This run uses the ASAP7 PDK with modified .lib files. The gates' delay, capacitance and power values were changed, so the results differ from those of the original ASAP7. The other PDK files (.lef, .gds, wire RC) are unchanged.

## config.mk

```make
export PLATFORM = asap7
export DESIGN_NAME = instruction_fetch_controller
export DESIGN_NICKNAME = d
export VERILOG_FILES = /design/src/rtl/fetch_pkg.sv /design/src/rtl/fetch_slot.sv /design/src/rtl/instruction_fetch_controller.sv
export SDC_FILE = /design/constraint.sdc
export NUM_CORES = 1
export LEC_CHECK = 0
export BC_NLDM_LIB_FILES = /design/modified/asap7sc7p5t_AO_RVT_FF_nldm_211120.lib /design/modified/asap7sc7p5t_INVBUF_RVT_FF_nldm_220122.lib /design/modified/asap7sc7p5t_OA_RVT_FF_nldm_211120.lib /design/modified/asap7sc7p5t_SIMPLE_RVT_FF_nldm_211120.lib /design/modified/asap7sc7p5t_SEQ_RVT_FF_nldm_220123.lib
export BUFFER_PORTS_ARGS = -buffer_cell BUFx2_ASAP7_75t_R
export CORE_UTILIZATION = 45
export CORNER = BC
export DETAILED_ROUTE_END_ITERATION = 8
export PLACE_DENSITY = 0.7
export SKIP_CTS_REPAIR_TIMING = 1
export SYNTH_ARGS = -nofsm -noshare
export SYNTH_HDL_FRONTEND = slang
export SYNTH_SLANG_ARGS = --single-unit
```

## constraint.sdc

```tcl
# times in ps, capacitances in fF
create_clock -name clk -period 750 [get_ports clk]
set_input_delay 0 -clock clk [delete_from_list [all_inputs] [get_ports clk]]
set_output_delay 0 -clock clk [all_outputs]
set_load 10 [all_outputs]
```

## src/rtl/fetch_pkg.sv

```systemverilog
// Shared types and constants for the instruction fetch controller.
package fetch_pkg;
  localparam int XLEN        = 64;
  localparam int INSTR_BYTES = 4;

  typedef enum logic [1:0] {
    FETCH = 2'd0,
    HALT  = 2'd1,
    FAULT = 2'd2
  } fetch_state_e;
endpackage

```

## src/rtl/fetch_slot.sv

```systemverilog
// One-entry valid/ready holding register for the fetched instruction and its pc.
module fetch_slot
  import fetch_pkg::*;
(
  input  logic            clk,
  input  logic            reset,
  input  logic            load,
  input  logic            flush,
  input  logic            ready,
  input  logic [31:0]     next_instr,
  input  logic [XLEN-1:0] next_pc,
  output logic            valid,
  output logic [31:0]     instr,
  output logic [XLEN-1:0] pc
);

  // Load wins over drain; flush only drops the valid bit, payload is don't-care.
  always_ff @(posedge clk or posedge reset) begin
    if (reset) begin
      valid <= 1'b0;
      instr <= '0;
      pc    <= '0;
    end else if (load) begin
      valid <= 1'b1;
      instr <= next_instr;
      pc    <= next_pc;
    end else if (flush || (valid && ready)) begin
      valid <= 1'b0;
    end
  end

endmodule

```

## src/rtl/instruction_fetch_controller.sv

```systemverilog
// Owns the PC, reads instruction memory and hands words to decode over valid/ready,
// with branch redirects, end-of-memory halt and sticky misaligned-target faults.
module instruction_fetch_controller
  import fetch_pkg::*;
#(
  parameter logic [XLEN-1:0] RESET_PC  = 64'd0,
  parameter int unsigned     MEM_BYTES = 16
) (
  input  logic            clk,
  input  logic            reset,
  output logic [XLEN-1:0] Inst_Address,
  input  logic [31:0]     Instruction,
  input  logic            branch_valid,
  input  logic [XLEN-1:0] branch_target,
  output logic            if_valid,
  input  logic            if_ready,
  output logic [31:0]     if_instr,
  output logic [XLEN-1:0] if_pc,
  output logic            halted,
  output logic            fault,
  output logic [XLEN-1:0] fault_addr,
  output logic [31:0]     fetch_count
);

  fetch_state_e    state;
  logic [XLEN-1:0] pc;
  logic [XLEN:0]   fetch_end;
  logic            beyond_mem;
  logic            accept;
  logic            slot_free;
  logic            redirect;
  logic            misaligned;
  logic            fetch_go;
  logic            slot_flush;

  assign Inst_Address = pc;

  // The extra top bit keeps a pc near 2^64 from wrapping past the bound check.
  assign fetch_end  = {1'b0, pc} + (XLEN+1)'(INSTR_BYTES);
  assign beyond_mem = fetch_end > (XLEN+1)'(MEM_BYTES);

  assign accept     = if_valid && if_ready;
  assign slot_free  = !if_valid || if_ready;
  assign redirect   = branch_valid && (state != FAULT);
  assign misaligned = branch_target[1:0] != 2'b00;
  assign fetch_go   = (state == FETCH) && !redirect && slot_free && !beyond_mem;
  assign slot_flush = redirect || (state == FAULT);

  fetch_slot u_slot (
    .clk        (clk),
    .reset      (reset),
    .load       (fetch_go),
    .flush      (slot_flush),
    .ready      (if_ready),
    .next_instr (Instruction),
    .next_pc    (pc),
    .valid      (if_valid),
    .instr      (if_instr),
    .pc         (if_pc)
  );

  always_ff @(posedge clk or posedge reset) begin
    if (reset) begin
      state      <= FETCH;
      pc         <= RESET_PC;
      halted     <= 1'b0;
      fault      <= 1'b0;
      fault_addr <= '0;
    end else if (redirect) begin
      if (misaligned) begin
        state      <= FAULT;
        fault      <= 1'b1;
        fault_addr <= branch_target;
      end else begin
        state  <= FETCH;
        pc     <= branch_target;
        halted <= 1'b0;
      end
    end else if (state == FETCH && slot_free) begin
      if (beyond_mem) begin
        state  <= HALT;
        halted <= 1'b1;
      end else begin
        pc <= pc + XLEN'(INSTR_BYTES);
      end
    end
  end

  // Handshakes completing on a redirect edge still count as delivered.
  always_ff @(posedge clk or posedge reset) begin
    if (reset) begin
      fetch_count <= '0;
    end else if (accept && (fetch_count != 32'hFFFF_FFFF)) begin
      fetch_count <= fetch_count + 32'd1;
    end
  end

endmodule

```

## asap7_excerpts/config.mk

```make
# Some lines of asap7/config.mk
# A value set with ?= is a default, which the design's own settings replace.
export DONT_USE_CELLS          = *x1p*_ASAP7* *xp*_ASAP7*
export DONT_USE_CELLS          += SDF* ICG*
export IO_PLACER_H             ?= M4
export IO_PLACER_V             ?= M5
export MIN_ROUTING_LAYER       ?= M2
export MIN_CLK_ROUTING_LAYER   ?= M4
export MAX_ROUTING_LAYER       ?= M7
```

## asap7_excerpts/tech.lef

```lef
# Some lines of asap7/lef/asap7_tech_1x_201209.lef
LAYER M2
  TYPE ROUTING ;
  DIRECTION HORIZONTAL ;
  WIDTH 0.018 ;
  PITCH 0.045 0.036 ;
END M2
LAYER M3
  TYPE ROUTING ;
  DIRECTION VERTICAL ;
  PITCH 0.036 ;
  WIDTH 0.018 ;
END M3
LAYER M4
  TYPE ROUTING ;
  DIRECTION HORIZONTAL ;
  PITCH 0.048 ;
  WIDTH 0.024 ;
END M4
LAYER M5
  TYPE ROUTING ;
  DIRECTION VERTICAL ;
  PITCH 0.048 ;
  WIDTH 0.024 ;
END M5
LAYER M6
  TYPE ROUTING ;
  DIRECTION HORIZONTAL ;
  PITCH 0.064 ;
  WIDTH 0.032 ;
END M6
LAYER M7
  TYPE ROUTING ;
  DIRECTION VERTICAL ;
  PITCH 0.064 ;
  WIDTH 0.032 ;
  TYPE ROUTING ;
  DIRECTION VERTICAL ;
END M7
# Some lines of asap7/lef/asap7sc7p5t_28_R_1x_220121a.lef
SITE asap7sc7p5t
  CLASS CORE ;
  SIZE 0.054 BY 0.270 ;
END asap7sc7p5t
```

## asap7_excerpts/setRC.tcl

```tcl
# Some lines of asap7/setRC.tcl
# kohm/um and fF/um, for estimates until the routed wires are extracted.
set_layer_rc -layer M2 -resistance 4.62311E-02 -capacitance 1.84542E-01
set_layer_rc -layer M3 -resistance 3.63251E-02 -capacitance 1.53955E-01
set_layer_rc -layer M4 -resistance 2.03083E-02 -capacitance 1.89434E-01
set_layer_rc -layer M5 -resistance 1.93005E-02 -capacitance 1.71593E-01
set_layer_rc -layer M6 -resistance 1.18619E-02 -capacitance 1.76146E-01
set_layer_rc -layer M7 -resistance 1.25311E-02 -capacitance 1.47030E-01
set_wire_rc -signal -resistance 3.23151E-02 -capacitance 1.73323E-01
set_wire_rc -clock -resistance 5.13971E-02 -capacitance 1.44549E-01
```

## asap7_excerpts/modified/cells.lib

```liberty
/* modified .lib: these are not the original PDK's values */
/* An excerpt, not the whole library; the values are the modified ones that the flow read. It holds,
   for a selection of cell families, the type with the most total area after synthesis (run 1). It
   also covers part of the worst setup path after layout (run 1). Delay tables are given for some
   arcs of that path, cut to the rows and columns near its slews and loads. The other tables are
   samples, cut to their first index points. Units and nominal conditions, the same in each file,
   are given once. Other cells, attributes and tables are omitted. */
/* /design/modified/asap7sc7p5t_AO_RVT_FF_nldm_211120.lib (modified) */
library (asap7sc7p5t_AO_RVT_FF_nldm_211120) {
  delay_model : table_lookup;
  capacitive_load_unit (1,ff);
  leakage_power_unit : "1pW";
  time_unit : "1ps";
  voltage_unit : "1V";
  nom_voltage : 0.77;
  lu_table_template (delay_template_7x7_x1) {
    variable_1 : input_net_transition;
    variable_2 : total_output_net_capacitance;
  }
  cell (AO21x1_ASAP7_75t_R) {
    area : 0.08748;
    leakage_power () {
      value : 36.0866;
    }
    pin (Y) {
      direction : output;
      function : "(A1 * A2) + (B)";
      timing () {
        related_pin : "A1";
        timing_sense : positive_unate;
        timing_type : combinational;
        cell_fall (delay_template_7x7_x1) {
          index_1 ("80, 160, 320");
          index_2 ("11.52, 23.04, 46.08");
          values ( \
            "36.2286, 53.6293, 88.1998", \
            "42.2873, 59.7053, 94.3611", \
            "51.6916, 69.0554, 103.706" \
          );
        }
      }
    }
    pin (A1) {
      direction : input;
      capacitance : 0.471206;
    }
    pin (A2) {
      direction : input;
      capacitance : 0.481971;
    }
    pin (B) {
      direction : input;
      capacitance : 0.482192;
    }
  }
}
/* /design/modified/asap7sc7p5t_INVBUF_RVT_FF_nldm_220122.lib (modified) */
library (asap7sc7p5t_INVBUF_RVT_FF_nldm_211120) {
  lu_table_template (delay_template_7x7_x1) {
    variable_1 : input_net_transition;
    variable_2 : total_output_net_capacitance;
  }
  power_lut_template (power_template_7x7_x1) {
    variable_1 : input_transition_time;
    variable_2 : total_output_net_capacitance;
  }
  cell (BUFx2_ASAP7_75t_R) {
    area : 0.0729;
    leakage_power () {
      value : 56.5361;
    }
    pin (Y) {
      direction : output;
      function : "A";
      timing () {
        related_pin : "A";
        timing_sense : positive_unate;
        timing_type : combinational;
        cell_rise (delay_template_7x7_x1) {
          index_1 ("5, 10, 20");
          index_2 ("1.44, 2.88");
          values ( \
            "9.36809, 11.0564", \
            "10.4938, 12.1778", \
            "12.4886, 14.1621" \
          );
        }
      }
    }
    pin (A) {
      direction : input;
      capacitance : 0.421241;
    }
  }
  cell (INVx1_ASAP7_75t_R) {
    area : 0.04374;
    leakage_power () {
      value : 15.6558;
    }
    pin (Y) {
      direction : output;
      function : "!A";
      timing () {
        related_pin : "A";
        timing_sense : negative_unate;
        timing_type : combinational;
        cell_rise (delay_template_7x7_x1) {
          index_1 ("5, 10");
          index_2 ("0.72, 1.44");
          values ( \
            "4.42733, 6.11076", \
            "5.68724, 7.54427" \
          );
        }
      }
      internal_power () {
        related_pin : "A";
        rise_power (power_template_7x7_x1) {
          index_1 ("5, 10");
          index_2 ("0.72, 1.44");
          values ( \
            "0.10928, 0.112548", \
            "0.105218, 0.107185" \
          );
        }
      }
    }
    pin (A) {
      direction : input;
      capacitance : 0.567484;
    }
  }
}
/* /design/modified/asap7sc7p5t_OA_RVT_FF_nldm_211120.lib (modified) */
library (asap7sc7p5t_OA_RVT_FF_nldm_211120) {
  lu_table_template (delay_template_7x7_x1) {
    variable_1 : input_net_transition;
    variable_2 : total_output_net_capacitance;
  }
  power_lut_template (power_template_7x7_x1) {
    variable_1 : input_transition_time;
    variable_2 : total_output_net_capacitance;
  }
  cell (OA21x2_ASAP7_75t_R) {
    area : 0.10206;
    leakage_power () {
      value : 73.4037;
    }
    pin (Y) {
      direction : output;
      function : "(A1 * B) + (A2 * B)";
      timing () {
        related_pin : "A2";
        timing_sense : positive_unate;
        timing_type : combinational;
        cell_fall (delay_template_7x7_x1) {
          index_1 ("10, 20");
          index_2 ("1.44, 2.88");
          values ( \
            "17.9221, 20.3075", \
            "20.862, 23.2589" \
          );
        }
      }
      internal_power () {
        related_pin : "B";
        when : "(!A1 * A2)";
        rise_power (power_template_7x7_x1) {
          index_1 ("5, 10, 20");
          index_2 ("1.44, 2.88, 5.76");
          values ( \
            "0.214467, 0.224392, 0.235452", \
            "0.208639, 0.217906, 0.229553", \
            "0.203942, 0.210572, 0.214657" \
          );
        }
      }
    }
    pin (A1) {
      direction : input;
      capacitance : 0.612173;
    }
    pin (A2) {
      direction : input;
      capacitance : 0.642005;
    }
    pin (B) {
      direction : input;
      capacitance : 0.629958;
    }
  }
}
/* /design/modified/asap7sc7p5t_SIMPLE_RVT_FF_nldm_211120.lib (modified) */
library (asap7sc7p5t_SIMPLE_RVT_FF_nldm_250407) {
  lu_table_template (delay_template_7x7) {
    variable_1 : input_net_transition;
    variable_2 : total_output_net_capacitance;
  }
  cell (AND3x1_ASAP7_75t_R) {
    area : 0.08748;
    cell_leakage_power : 36.1101;
    leakage_power () {
      value : 36.1101;
    }
    pin (Y) {
      direction : output;
      function : "(A * B * C)";
    }
    pin (A) {
      direction : input;
      capacitance : 0.529191;
    }
    pin (B) {
      direction : input;
      capacitance : 0.496082;
    }
    pin (C) {
      direction : input;
      capacitance : 0.522788;
    }
  }
  cell (AND5x2_ASAP7_75t_R) {
    area : 0.2916;
    pin (Y) {
      direction : output;
      function : "(A * B * C * D * E)";
      timing () {
        related_pin : "A";
        timing_sense : positive_unate;
        timing_type : combinational;
        cell_fall (delay_template_7x7) {
          index_1 ("10, 20");
          index_2 ("11.52, 23.04, 46.08");
          values ( \
            "31.2156, 45.7654, 74.6664", \
            "34.7694, 49.3016, 78.2598" \
          );
        }
      }
    }
    pin (A) {
      direction : input;
      capacitance : 0.88017;
    }
    pin (B) {
      direction : input;
      capacitance : 0.841266;
    }
    pin (C) {
      direction : input;
      capacitance : 0.867016;
    }
    pin (D) {
      direction : input;
      capacitance : 0.840043;
    }
    pin (E) {
      direction : input;
      capacitance : 0.83055;
    }
  }
  cell (NAND2x1_ASAP7_75t_R) {
    area : 0.08748;
    cell_leakage_power : 46.0044;
    leakage_power () {
      value : 46.0044;
    }
    pin (Y) {
      direction : output;
      function : "(!A) + (!B)";
      timing () {
        related_pin : "A";
        timing_sense : negative_unate;
        timing_type : combinational;
        cell_rise (delay_template_7x7) {
          index_1 ("40, 80, 160");
          index_2 ("5.76, 11.52, 23.04, 46.08");
          values ( \
            "28.8014, 41.913, 68.0156, 120.124", \
            "38.628, 53.9942, 80.2185, 132.318", \
            "52.6548, 72.9807, 104.224, 156.847" \
          );
        }
      }
    }
    pin (A) {
      direction : input;
      capacitance : 0.830815;
    }
    pin (B) {
      direction : input;
      capacitance : 0.832023;
    }
  }
  cell (NOR2x2_ASAP7_75t_R) {
    area : 0.1458;
    cell_leakage_power : 66.9763;
    leakage_power () {
      value : 66.9763;
    }
    pin (Y) {
      direction : output;
      function : "(!A * !B)";
      timing () {
        related_pin : "A";
        timing_sense : negative_unate;
        timing_type : combinational;
        cell_rise (delay_template_7x7) {
          index_1 ("5, 10, 20");
          index_2 ("1.44, 2.88, 5.76");
          values ( \
            "7.37608, 9.45853, 13.5247", \
            "8.67402, 10.8289, 14.9199", \
            "10.35, 12.9277, 17.4678" \
          );
        }
      }
    }
    pin (A) {
      direction : input;
      capacitance : 1.56015;
    }
    pin (B) {
      direction : input;
      capacitance : 1.64767;
    }
  }
  cell (OR3x1_ASAP7_75t_R) {
    area : 0.08748;
    cell_leakage_power : 52.4208;
    leakage_power () {
      value : 52.4208;
    }
    pin (Y) {
      direction : output;
      function : "(A) + (B) + (C)";
    }
    pin (A) {
      direction : input;
      capacitance : 0.47066;
    }
    pin (B) {
      direction : input;
      capacitance : 0.441495;
    }
    pin (C) {
      direction : input;
      capacitance : 0.465313;
    }
  }
  cell (OR5x1_ASAP7_75t_R) {
    area : 0.11664;
    pin (Y) {
      direction : output;
      function : "(A) + (B) + (C) + (D) + (E)";
      timing () {
        related_pin : "E";
        timing_sense : positive_unate;
        timing_type : combinational;
        cell_fall (delay_template_7x7) {
          index_1 ("20, 40");
          index_2 ("2.88, 5.76");
          values ( \
            "40.0171, 48.0748", \
            "42.295, 50.3828" \
          );
        }
      }
    }
    pin (A) {
      direction : input;
      capacitance : 0.408485;
    }
    pin (B) {
      direction : input;
      capacitance : 0.376184;
    }
    pin (C) {
      direction : input;
      capacitance : 0.374741;
    }
    pin (D) {
      direction : input;
      capacitance : 0.375034;
    }
    pin (E) {
      direction : input;
      capacitance : 0.404387;
    }
  }
  cell (TIEHIx1_ASAP7_75t_R) {
    area : 0.04374;
    cell_leakage_power : 0.639986;
    leakage_power () {
      value : 0.639986;
    }
    pin (H) {
      direction : output;
      function : "1";
    }
  }
  cell (XNOR2x2_ASAP7_75t_R) {
    area : 0.16038;
    cell_leakage_power : 66.377;
    leakage_power () {
      value : 66.377;
    }
    pin (Y) {
      direction : output;
      function : "(A * B) + (!A * !B)";
      timing () {
        related_pin : "A";
        timing_sense : non_unate;
        timing_type : combinational;
        cell_rise (delay_template_7x7) {
          index_1 ("5, 10");
          index_2 ("1.44, 2.88");
          values ( \
            "18.4544, 20.4724", \
            "19.4827, 21.5055" \
          );
        }
      }
    }
    pin (A) {
      direction : input;
      capacitance : 0.85497;
    }
    pin (B) {
      direction : input;
      capacitance : 0.801329;
    }
  }
}
/* /design/modified/asap7sc7p5t_SEQ_RVT_FF_nldm_220123.lib (modified) */
library (asap7sc7p5t_SEQ_RVT_FF_nldm_220123) {
  lu_table_template (delay_template_7x7) {
    variable_1 : input_net_transition;
    variable_2 : total_output_net_capacitance;
  }
  power_lut_template (passive_power_template_7x1) {
    variable_1 : input_transition_time;
  }
  cell (DFFASRHQNx1_ASAP7_75t_R) {
    area : 0.37908;
    leakage_power () {
      value : 76.2684;
    }
    pin (QN) {
      direction : output;
      function : "IQN";
      timing () {
        related_pin : "CLK";
        timing_sense : non_unate;
        timing_type : rising_edge;
        cell_fall (delay_template_7x7) {
          index_1 ("5, 10, 20");
          index_2 ("2.88, 5.76");
          values ( \
            "38.808, 46.8036", \
            "40.0844, 48.0777", \
            "42.4123, 50.4059" \
          );
        }
      }
    }
    pin (CLK) {
      direction : input;
      capacitance : 0.392459;
      internal_power () {
        when : "(!D * !RESETN * !SETN * !QN)";
        rise_power (passive_power_template_7x1) {
          index_1 ("5, 10, 20");
          values ( \
            "0.270945, 0.267025, 0.263227" \
          );
        }
      }
    }
    pin (D) {
      direction : input;
      capacitance : 0.486275;
    }
    pin (RESETN) {
      direction : input;
      capacitance : 0.626269;
    }
    pin (SETN) {
      direction : input;
      capacitance : 0.908279;
    }
    ff (IQN,IQNN) {
      clear : "!SETN";
      clocked_on : "CLK";
      next_state : "!D";
      preset : "!RESETN";
    }
  }
}
```

The following results are with the modified .lib, not the original.
== Cells and area after synthesis (run 1), for the excerpt's cell types ==
{| class="wikitable"
|+ Cells by type
! cell type !! number !! total area (um^2)
|-
| DFFASRHQNx1 || 261 || 98.940
|-
| OA21x2 || 125 || 12.758
|-
| INVx1 || 283 || 12.378
|-
| AO21x1 || 111 || 9.710
|-
| OR3x1 || 105 || 9.185
|-
| NOR2x2 || 60 || 8.748
|-
| BUFx2 || 93 || 6.780
|-
| XNOR2x2 || 40 || 6.415
|-
| AND3x1 || 26 || 2.274
|-
| OR5x1 || 14 || 1.633
|-
| NAND2x1 || 17 || 1.487
|-
| AND5x2 || 1 || 0.292
|-
| TIEHIx1 || 1 || 0.044
|-
| types not in the excerpt (28) || 279 || 31.755
|-
| all cells || 1416 || 202.400
|}

== Slew, load and delay along the final worst setup path (run 1) ==
Loads are pin plus wire capacitance. Wire resistance can move a delay away from a plain table lookup.

* Kind: reg-to-reg
* Clock arrival at the launching flip-flop: 48.8 ps

{| class="wikitable"
|+ Arc by arc
! cell type !! pins !! edges !! wire delay to the input (ps) !! input slew (ps) !! output load (fF) !! cell delay (ps)
|-
| DFFASRHQNx1 || CLK to QN || rise to fall || 0.0 || 7.0 || 3.69 || 41.4
|-
| OR5x1 || E to Y || fall to fall || 0.3 || 26.4 || 3.50 || 42.3
|-
| OR4x1 || C to Y || fall to fall || 0.5 || 25.3 || 13.62 || 57.3
|-
| OR3x1 || B to Y || fall to fall || 4.9 || 75.8 || 5.03 || 41.3
|-
| OR4x1 || B to Y || fall to fall || 0.6 || 30.5 || 2.31 || 32.8
|-
| OA21x2 || A2 to Y || fall to fall || 0.2 || 17.9 || 1.16 || 19.8
|-
| OA211x2 || A1 to Y || fall to fall || 0.1 || 7.7 || 1.66 || 22.8
|-
| AND5x2 || A to Y || fall to fall || 0.1 || 11.5 || 29.24 || 45.8
|-
| AO21x1 || A1 to Y || fall to fall || 3.3 || 94.2 || 37.29 || 68.2
|-
| NAND2x1 || A to Y || fall to rise || 8.0 || 136.9 || 18.15 || 82.7
|-
| OA21x2 || A1 to Y || rise to rise || 6.1 || 122.6 || 0.63 || 31.3
|-
| BUFx2 || A to Y || rise to rise || 0.1 || 9.1 || 0.62 || 9.3
|}

* Arrival time: 568.0 ps
* Required time: 787.9 ps
* Setup slack: 219.9 ps

The following results are with the modified .lib, not the original.
==> impl_metrics.prom, run 1 <==
# TYPE chip_impl_metric gauge
chip_impl_metric{name="pre_cts_setup_slack",unit="ps"} 245
chip_impl_metric{name="finalHoldViolCount",unit=""} 55
chip_impl_info{name="endpoint_kind",value="flop"} 1
chip_impl_metric{name="maxCapViolCount",unit=""} 0
chip_impl_metric{name="vdd_ir_drop_max",unit="mV"} 2.90
chip_impl_info{name="cp_cell_sequence",value="OR5x1 > OR4x1 > OR3x1 > OR4x1 > OA21x2 > OA211x2 > AND5x2 > AO21x1 > NAND2x1 > OA21x2 > BUFx2"} 1
chip_impl_metric{name="route.vias.total",unit=""} 17418
chip_impl_metric{name="htree_num_levels",unit=""} 2
chip_impl_metric{name="synth_cells",unit=""} 1416
chip_impl_info{name="critPathLaunchType",value="flop"} 1
chip_impl_metric{name="multi_input_combinational_cell_area",unit="um^2"} 81.4
chip_impl_info{name="clk_root_buffer_cell",value="BUFx4_ASAP7_75t_R"} 1
chip_impl_metric{name="synth_sequential_area_ratio",unit=""} 0.489
chip_impl_info{name="ys.flop_type",value="DFFASRHQNx1_ASAP7_75t_R"} 1
chip_impl_info{name="rsz0062_at_grt",value="false"} 1
chip_impl_metric{name="drt-vias-per-instance",unit=""} 6.75
chip_impl_metric{name="syn_avg_cell_area",unit="um^2"} 0.143
chip_impl_metric{name="grt-ovfl-total",unit=""} 0
chip_impl_metric{name="fp-row-count",unit=""} 78
chip_impl_metric{name="netlist_area",unit="um^2"} 202
chip_impl_metric{name="timing.fmax",unit="MHz"} 1890
chip_impl_metric{name="detail-route-antenna-nets",unit=""} 0
chip_impl_info{name="outcome",value="complete, but fails checks"} 1
chip_impl_metric{name="wl_per_cell",unit="um"} 2.18
chip_impl_metric{name="warnings_synthesis",unit=""} 1
chip_impl_metric{name="layout.area.seq",unit="um^2"} 98.9
chip_impl_metric{name="die_h",unit="um"} 23.2
chip_impl_info{name="criticalPathCategory",value="reg -> reg"} 1
chip_impl_metric{name="holdWs",unit="ps"} -13.9
chip_impl_info{name="timing.hold.worst.class",value="in -> reg"} 1
chip_impl_metric{name="cts_sinks",unit=""} 261
chip_impl_metric{name="maximum_number_of_pins_on_one_net_before_global_route_repair",unit=""} 125
chip_impl_metric{name="drive_gt1_frac",unit=""} 0.474
chip_impl_metric{name="slew_headroom",unit=""} -0.192
chip_impl_metric{name="total_negative_setup_slack",unit="ps"} 0
chip_impl_metric{name="design.final.nets",unit=""} 2497
chip_impl_metric{name="fill_cells",unit=""} 2165
chip_impl_metric{name="io-pin-count",unit=""} 359
chip_impl_metric{name="power-per-cell-area",unit="nW/um^2"} 6520
chip_impl_metric{name="timing_max_transition_violations_final",unit=""} 52
chip_impl_metric{name="grt_first_pass_wirelength",unit="mm"} 7.64
chip_impl_metric{name="die_extent_in_x",unit="um"} 23.2
chip_impl_metric{name="p_leak",unit="uW"} 0.0882
chip_impl_metric{name="cpPeakStageDelay",unit="ps"} 83
chip_impl_metric{name="worst_setup_hold_path_clk_slew",unit="ps"} 7
chip_impl_metric{name="critPathArrivalTime",unit="ps"} 568
chip_impl_metric{name="insertedDiodeCount",unit=""} 0
chip_impl_metric{name="count_of_buffers_from_port_buffering",unit=""} 358
chip_impl_info{name="violations",value="hold timing, slew limit"} 1
chip_impl_metric{name="placeableCoreArea",unit="um^2"} 446
chip_impl_info{name="cts_tree",value="done"} 1
chip_impl_metric{name="dpl_wire_length",unit="mm"} 3.73
chip_impl_info{name="critical-path-top-delay-family",value="simple AND/OR/NAND/NOR gates"} 1
chip_impl_metric{name="r2r_setup_slack",unit="ps"} 220
chip_impl_metric{name="ctsLongestPathBuffers",unit=""} 3
chip_impl_metric{name="timing.final.ws_setup",unit="ps"} 220
chip_impl_metric{name="gp_congestion",unit=""} 0.593
chip_impl_metric{name="drt_iter0_drc",unit=""} 418
chip_impl_metric{name="floorplan.die_area",unit="um^2"} 539
chip_impl_metric{name="total_power",unit="uW"} 1800
chip_impl_metric{name="timing_worst_slew_pin_value",unit="ps"} 381
chip_impl_metric{name="cts-buffers-inserted",unit=""} 38
chip_impl_metric{name="synth_async_sr_flop_share",unit=""} 1.00
chip_impl_metric{name="grt_util_all_layers",unit=""} 0.111
chip_impl_metric{name="synth.ff_latch_count",unit=""} 261
chip_impl_metric{name="final_clock_skew",unit="ps"} 4.02
chip_impl_metric{name="timing.critical_path.buf_inv",unit=""} 1
chip_impl_metric{name="route.final.wire_length",unit="mm"} 5.63
chip_impl_info{name="critPathSlowestCell",value="NAND2x1_ASAP7_75t_R"} 1
chip_impl_metric{name="fin_crit_share",unit=""} 0.707
chip_impl_metric{name="residual_drc_count",unit=""} 0
chip_impl_metric{name="ys_types",unit=""} 41
chip_impl_metric{name="worstSkewPairLatency",unit="ps"} 51
chip_impl_metric{name="first_global_vias",unit=""} 13872
chip_impl_metric{name="worst_ep_required_time",unit="ps"} 788
chip_impl_metric{name="area_growth_syn_to_layout",unit="%"} 36.1
chip_impl_metric{name="start_util",unit=""} 0.454
chip_impl_metric{name="drt-pass1-iter-count",unit=""} 6
chip_impl_metric{name="setup-violations-final",unit=""} 0
chip_impl_metric{name="min_period",unit="ps"} 530
chip_impl_metric{name="critical_path_fanouts_max",unit=""} 52
==> power by group <==
group	switching [uW]	internal (uW)	leakage, uW
Sequential	83.8	483	0.0124
Clock	169	142	0.00452
Combinational	641	278	0.0713
==> cells in the mapped netlist (3+ instances only) <==
cell,n,share of area
OR2x2_ASAP7_75t_R,25,0.011
AND4x1_ASAP7_75t_R,12,0.0061
NOR2x1_ASAP7_75t_R,26,0.011
BUFx12f_ASAP7_75t_R,6,0.0078
AND3x1_ASAP7_75t_R,26,0.011
OR5x1_ASAP7_75t_R,14,0.0081
XNOR2x2_ASAP7_75t_R,40,0.032
AOI211x1_ASAP7_75t_R,3,0.0026
AO21x1_ASAP7_75t_R,111,0.048
AND5x1_ASAP7_75t_R,8,0.0046
BUFx2_ASAP7_75t_R,93,0.033
BUFx3_ASAP7_75t_R,11,0.0048
DFFASRHQNx1_ASAP7_75t_R,261,0.49
OAI22x1_ASAP7_75t_R,4,0.0029
NOR2x2_ASAP7_75t_R,60,0.043
AND2x2_ASAP7_75t_R,21,0.0091
OAI21x1_ASAP7_75t_R,33,0.019
AO22x1_ASAP7_75t_R,4,0.0026
AOI22x1_ASAP7_75t_R,15,0.011
INVx1_ASAP7_75t_R,283,0.061
NAND2x1_ASAP7_75t_R,17,0.0073
OR4x1_ASAP7_75t_R,46,0.023
OA211x2_ASAP7_75t_R,5,0.0029
AOI21x1_ASAP7_75t_R,10,0.0058
OA21x2_ASAP7_75t_R,125,0.063
OR3x1_ASAP7_75t_R,105,0.045
NOR3x1_ASAP7_75t_R,7,0.0055
BUFx4f_ASAP7_75t_R,3,0.0017
AO32x1_ASAP7_75t_R,27,0.016
==> final cells by class <==
type | count | area share
clock inverter | 7 | 0.00185
tie | 261 | 0.0414
tap | 156 | 0.0165
multi-input combinational | 757 | 0.295
clock buffer | 60 | 0.0299
timing repair buffer | 795 | 0.211
sequential | 261 | 0.359
inverter | 283 | 0.0450
==> path summary, 6_finish.rpt <==
path / startpoint / to / cells past startpoint
worst max register to register: Inst_Address[6]$_DFFE_PP0P_ / Inst_Address[39]$_DFFE_PP0P_ / 11
worst min-delay path: branch_target[1] / fault_addr[1]$_DFFE_PP0P_ / 5
max in group asynchronous: reset / Inst_Address[9]$_DFFE_PP0P_ / 9
worst min register to register: Inst_Address[63]$_DFFE_PP0P_ / Inst_Address[63]$_DFFE_PP0P_ / 1
min in group asynchronous: reset / fetch_count[16]$_DFFE_PP0P_ / 8
worst max-delay path: Inst_Address[6]$_DFFE_PP0P_ / Inst_Address[39]$_DFFE_PP0P_ / 11
==> worst register-to-register path: stages (launching register included) <==
cell                     delay [ps]
DFFASRHQNx1_ASAP7_75t_R          41
OR5x1_ASAP7_75t_R                43
OR4x1_ASAP7_75t_R                58
OR3x1_ASAP7_75t_R                46
OR4x1_ASAP7_75t_R                33
OA21x2_ASAP7_75t_R               20
OA211x2_ASAP7_75t_R              23
AND5x2_ASAP7_75t_R               46
AO21x1_ASAP7_75t_R               72
NAND2x1_ASAP7_75t_R              91
OA21x2_ASAP7_75t_R               37
BUFx2_ASAP7_75t_R                 9
==> cells in the final DEF (no fill, tap or decap), types with 27 or more instances in the layout <==
master / instances
OA21x2_ASAP7_75t_R: 125
INVx1_ASAP7_75t_R: 282
XNOR2x2_ASAP7_75t_R: 40
BUFx8_ASAP7_75t_R: 33
OR3x1_ASAP7_75t_R: 105
NOR2x2_ASAP7_75t_R: 61
OR4x1_ASAP7_75t_R: 46
AO21x1_ASAP7_75t_R: 111
TIEHIx1_ASAP7_75t_R: 261
DFFASRHQNx1_ASAP7_75t_R: 261
BUFx2_ASAP7_75t_R: 803
AO32x1_ASAP7_75t_R: 27
OAI21x1_ASAP7_75t_R: 33
==> flip-flops by register name (all words and copies together) (netlist names) <==
signal / count
u_slot.valid: 1
fetch_count: 32
state: 2
fault_addr: 64
Inst_Address: 64
halted: 1
u_slot.instr: 32
u_slot.pc: 64
fault: 1
==> kinds of logic after synthesis <==
logic type,Yosys count,share of synthesized area
XOR/XNOR,42,0.0334
other,1,0.000216
buffers and inverters,397,0.110
flip-flops,261,0.489
AND/OR/NAND/NOR,372,0.190
AO/OA/AOI/OAI,343,0.178
==> per-stage QoR <==
| stage | area [um^2] | hold slack (ps) | instances | utilization |
|---|---|---|---|---|
| 2_1_floorplan | 214 | -0.244 | 1676 | - |
| 3_3_place_gp | 235 | 10.1 | 2082 | 0.528 |
| 3_5_place_dp | 235 | 10.4 | 2082 | 0.528 |
| 4_1_cts | 244 | -42.9 | 2149 | 0.548 |
| 5_1_grt | 276 | -18.4 | 2580 | 0.618 |
| 6_report | 276 | -13.9 | 2580 | 0.618 |
==> per-layer routing <==
metal / up-vias / routed length, um / GRT usage
M1: 6337 / - / -
M2: 9345 / 1860 / 0.262
M3: 1483 / 2720 / 0.212
M4: 253 / 834 / 0.0479
M5: 0 / 207 / 0.0302
M6: 0 / 0 / 0
M7: - / 0 / 0
No activity file was read; power rests on OpenSTA's default activity.
==> run 2, diff against run 1 <==
--- a/config.mk
+++ b/config.mk
@@ -10,7 +10,7 @@
 export CORE_UTILIZATION = 45
 export CORNER = BC
 export DETAILED_ROUTE_END_ITERATION = 8
-export PLACE_DENSITY = 0.7
+export PLACE_DENSITY = 0.73
 export SKIP_CTS_REPAIR_TIMING = 1
 export SYNTH_ARGS = -nofsm -noshare
 export SYNTH_HDL_FRONTEND = slang
==> constraint.sdc (replaced) <==
# times in ps, capacitances in fF
create_clock -name clk -period 450 [get_ports clk]
set_input_delay 0 -clock clk [delete_from_list [all_inputs] [get_ports clk]]
set_output_delay 0 -clock clk [all_outputs]
set_load 10 [all_outputs]
The following results are with the modified .lib, not the original.
==> impl_metrics.prom, run 2 (same netlist as run 1, synthesis figures left out) <==
# TYPE chip_impl_metric gauge
chip_impl_metric{name="fill_cells",unit=""} 2104
chip_impl_metric{name="timing.reg2reg.worst_path_depth",unit=""} 12
chip_impl_metric{name="timing_max_transition_violations_final",unit=""} 0
chip_impl_info{name="critPathLaunchType",value="flop"} 1
chip_impl_metric{name="route.final.wire_length",unit="mm"} 5.81
chip_impl_metric{name="design.final.nets",unit=""} 2508
chip_impl_info{name="violations",value="hold timing"} 1
chip_impl_metric{name="io-pin-count",unit=""} 359
chip_impl_metric{name="area_growth_syn_to_layout",unit="%"} 36.6
chip_impl_info{name="outcome",value="complete, but fails checks"} 1
chip_impl_metric{name="vdd_ir_drop_max",unit="mV"} 4.43
chip_impl_metric{name="placeableCoreArea",unit="um^2"} 446
chip_impl_metric{name="maxCapViolCount",unit=""} 0
chip_impl_info{name="r2r-end",value="Inst_Address[38]$_DFFE_PP0P_"} 1
chip_impl_metric{name="final_clock_skew",unit="ps"} 3.35
chip_impl_metric{name="residual_drc_count",unit=""} 0
chip_impl_info{name="endpoint_kind",value="flop"} 1
chip_impl_metric{name="gp_congestion",unit=""} 0.597
chip_impl_metric{name="ctsLongestPathBuffers",unit=""} 3
chip_impl_metric{name="fp-row-count",unit=""} 78
chip_impl_info{name="reg2reg_from",value="Inst_Address[6]$_DFFE_PP0P_"} 1
chip_impl_metric{name="min_period",unit="ps"} 383
chip_impl_metric{name="slew_headroom",unit=""} 0.491
chip_impl_metric{name="htree_num_levels",unit=""} 2
chip_impl_info{name="rsz0062_at_grt",value="false"} 1
chip_impl_metric{name="wl_per_cell",unit="um"} 2.24
chip_impl_info{name="endpoint",value="Inst_Address[38]$_DFFE_PP0P_"} 1
chip_impl_metric{name="r2r_setup_slack",unit="ps"} 67
chip_impl_info{name="cp_cell_sequence",value="OR5x1 > OR4x1 > OR2x2 > OR4x1 > XNOR2x2 > AND5x1 > AND5x2 > AO21x1 > BUFx3 > AO21x1 > OA21x2 > BUFx2"} 1
chip_impl_metric{name="timing.fmax",unit="MHz"} 2610
chip_impl_metric{name="cpPeakStageDelay",unit="ps"} 43
chip_impl_metric{name="die_h",unit="um"} 23.2
chip_impl_metric{name="critPathArrivalTime",unit="ps"} 420
chip_impl_metric{name="holdWs",unit="ps"} -20.8
chip_impl_metric{name="worstSkewPairLatency",unit="ps"} 50
chip_impl_metric{name="power-per-cell-area",unit="nW/um^2"} 10800
chip_impl_metric{name="grt_first_pass_wirelength",unit="mm"} 7.88
chip_impl_info{name="timing.hold.worst.class",value="in -> async"} 1
chip_impl_info{name="most_frequent_standard_cell_in_the_layout_excluding_fill_and_tap_cells",value="BUFx2_ASAP7_75t_R"} 1
chip_impl_metric{name="route.vias.total",unit=""} 17691
chip_impl_metric{name="maximum_number_of_pins_on_one_net_before_global_route_repair",unit=""} 120
chip_impl_metric{name="worst_setup_hold_path_clk_slew",unit="ps"} 8
chip_impl_metric{name="cts_sinks",unit=""} 261
chip_impl_metric{name="drt-vias-per-instance",unit=""} 6.83
chip_impl_metric{name="total_negative_setup_slack",unit="ps"} 0
chip_impl_metric{name="grt-ovfl-total",unit=""} 0
chip_impl_metric{name="worst_ep_required_time",unit="ps"} 487
chip_impl_metric{name="grt_util_all_layers",unit=""} 0.115
chip_impl_metric{name="count_of_buffers_from_port_buffering",unit=""} 358
chip_impl_info{name="critical_path.startpoint",value="Inst_Address[6]$_DFFE_PP0P_"} 1
chip_impl_metric{name="p_leak",unit="uW"} 0.0888
chip_impl_metric{name="stdcell_area",unit="um^2"} 276
chip_impl_metric{name="cts-buffers-inserted",unit=""} 37
chip_impl_metric{name="finalHoldViolCount",unit=""} 72
chip_impl_metric{name="drt_iter0_drc",unit=""} 436
chip_impl_info{name="clk_root_buffer_cell",value="BUFx4_ASAP7_75t_R"} 1
chip_impl_info{name="layout.cells.most_common_list",value="801 x BUFx2_ASAP7_75t_R, 282 x INVx1_ASAP7_75t_R, 261 x DFFASRHQNx1_ASAP7_75t_R, 261 x TIEHIx1_ASAP7_75t_R, 125 x OA21x2_ASAP7_75t_R"} 1
chip_impl_metric{name="drive_gt1_frac",unit=""} 0.476
chip_impl_info{name="criticalPathCategory",value="reg -> reg"} 1
chip_impl_metric{name="critical_path_fanouts_max",unit=""} 51
chip_impl_metric{name="dpl_wire_length",unit="mm"} 3.84
chip_impl_metric{name="start_util",unit=""} 0.454
chip_impl_metric{name="floorplan.die_area",unit="um^2"} 539
chip_impl_metric{name="fin_crit_share",unit=""} 0.851
chip_impl_info{name="critPathSlowestCell",value="OR4x1_ASAP7_75t_R"} 1
chip_impl_metric{name="drt-pass1-iter-count",unit=""} 4
chip_impl_metric{name="timing_worst_slew_pin_value",unit="ps"} 163
chip_impl_metric{name="dpl_cell_area",unit="um^2"} 236
chip_impl_metric{name="detail-route-antenna-nets",unit=""} 0
chip_impl_metric{name="insertedDiodeCount",unit=""} 0
chip_impl_metric{name="setup-violations-final",unit=""} 0
chip_impl_metric{name="die_extent_in_x",unit="um"} 23.2
chip_impl_info{name="cts_tree",value="done"} 1
chip_impl_metric{name="first_global_vias",unit=""} 14059
## run 2: worst min path at each step
stage                                   end  cells after the start             start  slack, ps
2_1_floorplan     fault_addr[0]$_DFFE_PP0P_                      1  branch_target[0]       -0.2
3_3_place_gp      fault_addr[1]$_DFFE_PP0P_                      2  branch_target[1]         10
3_5_place_dp      fault_addr[1]$_DFFE_PP0P_                      2  branch_target[1]         10
4_1_cts           fault_addr[1]$_DFFE_PP0P_                      2  branch_target[1]        -43
5_1_grt           u_slot.pc[10]$_DFFE_PP0P_                      4             reset        -21
6_report       u_slot.instr[20]$_DFFE_PP0P_                      4             reset        -21
## run 2: cell type report
class,instances,area (um^2),area share
Multi-Input combinational cell,757,81.4,0.294
Timing Repair Buffer,807,59.2,0.214
Tie cell,261,11.4,0.0413
Sequential cell,261,98.9,0.358
Clock inverter,7,0.496,0.00179
Inverter,283,12.4,0.0449
Clock buffer,58,8.08,0.0292
Tap cell,156,4.55,0.0165
## run 2: metrics by stage
stage               total power [uW]  cells  utilization  setup WS [ps]
finish                          2990   2590        0.620           66.9
detailed placement              2350   2093        0.530           85.0
CTS                             2870   2158        0.550           82.2
global route                    3080   2590        0.620           60.1
floorplan                       2140   1676            -            114
global placement                2350   2093        0.530           89.9
## run 2: worst max-delay path: cells and delay by family, from the launching register on
| family | cells | cell delay (ps) |
|---|---|---|
| and+or+nand+nor | 6 | 211 |
| buffers and inverters | 2 | 32 |
| xor gates and xnor gates | 1 | 21 |
| AOI/OAI and AO/OA | 3 | 39 |
| DFF | 1 | 42 |
## run 2: report_power, final
group / total (uW) / switching [uW] / internal (uW)
sequential: 947 / 143 / 804
clock: 512 / 279 / 233
combinational: 1530 / 1070 / 456
## run 2: metal layers
metal	part of all wire	global-route usage	vias to the layer above	wire length (um)
M7	0	0	-	0
M6	0	0	0	0
M5	0.039	0.0318	0	224
M4	0.15	0.0464	250	853
M3	0.49	0.220	1573	2870
M2	0.32	0.271	9511	1860
M1	-	-	6357	-
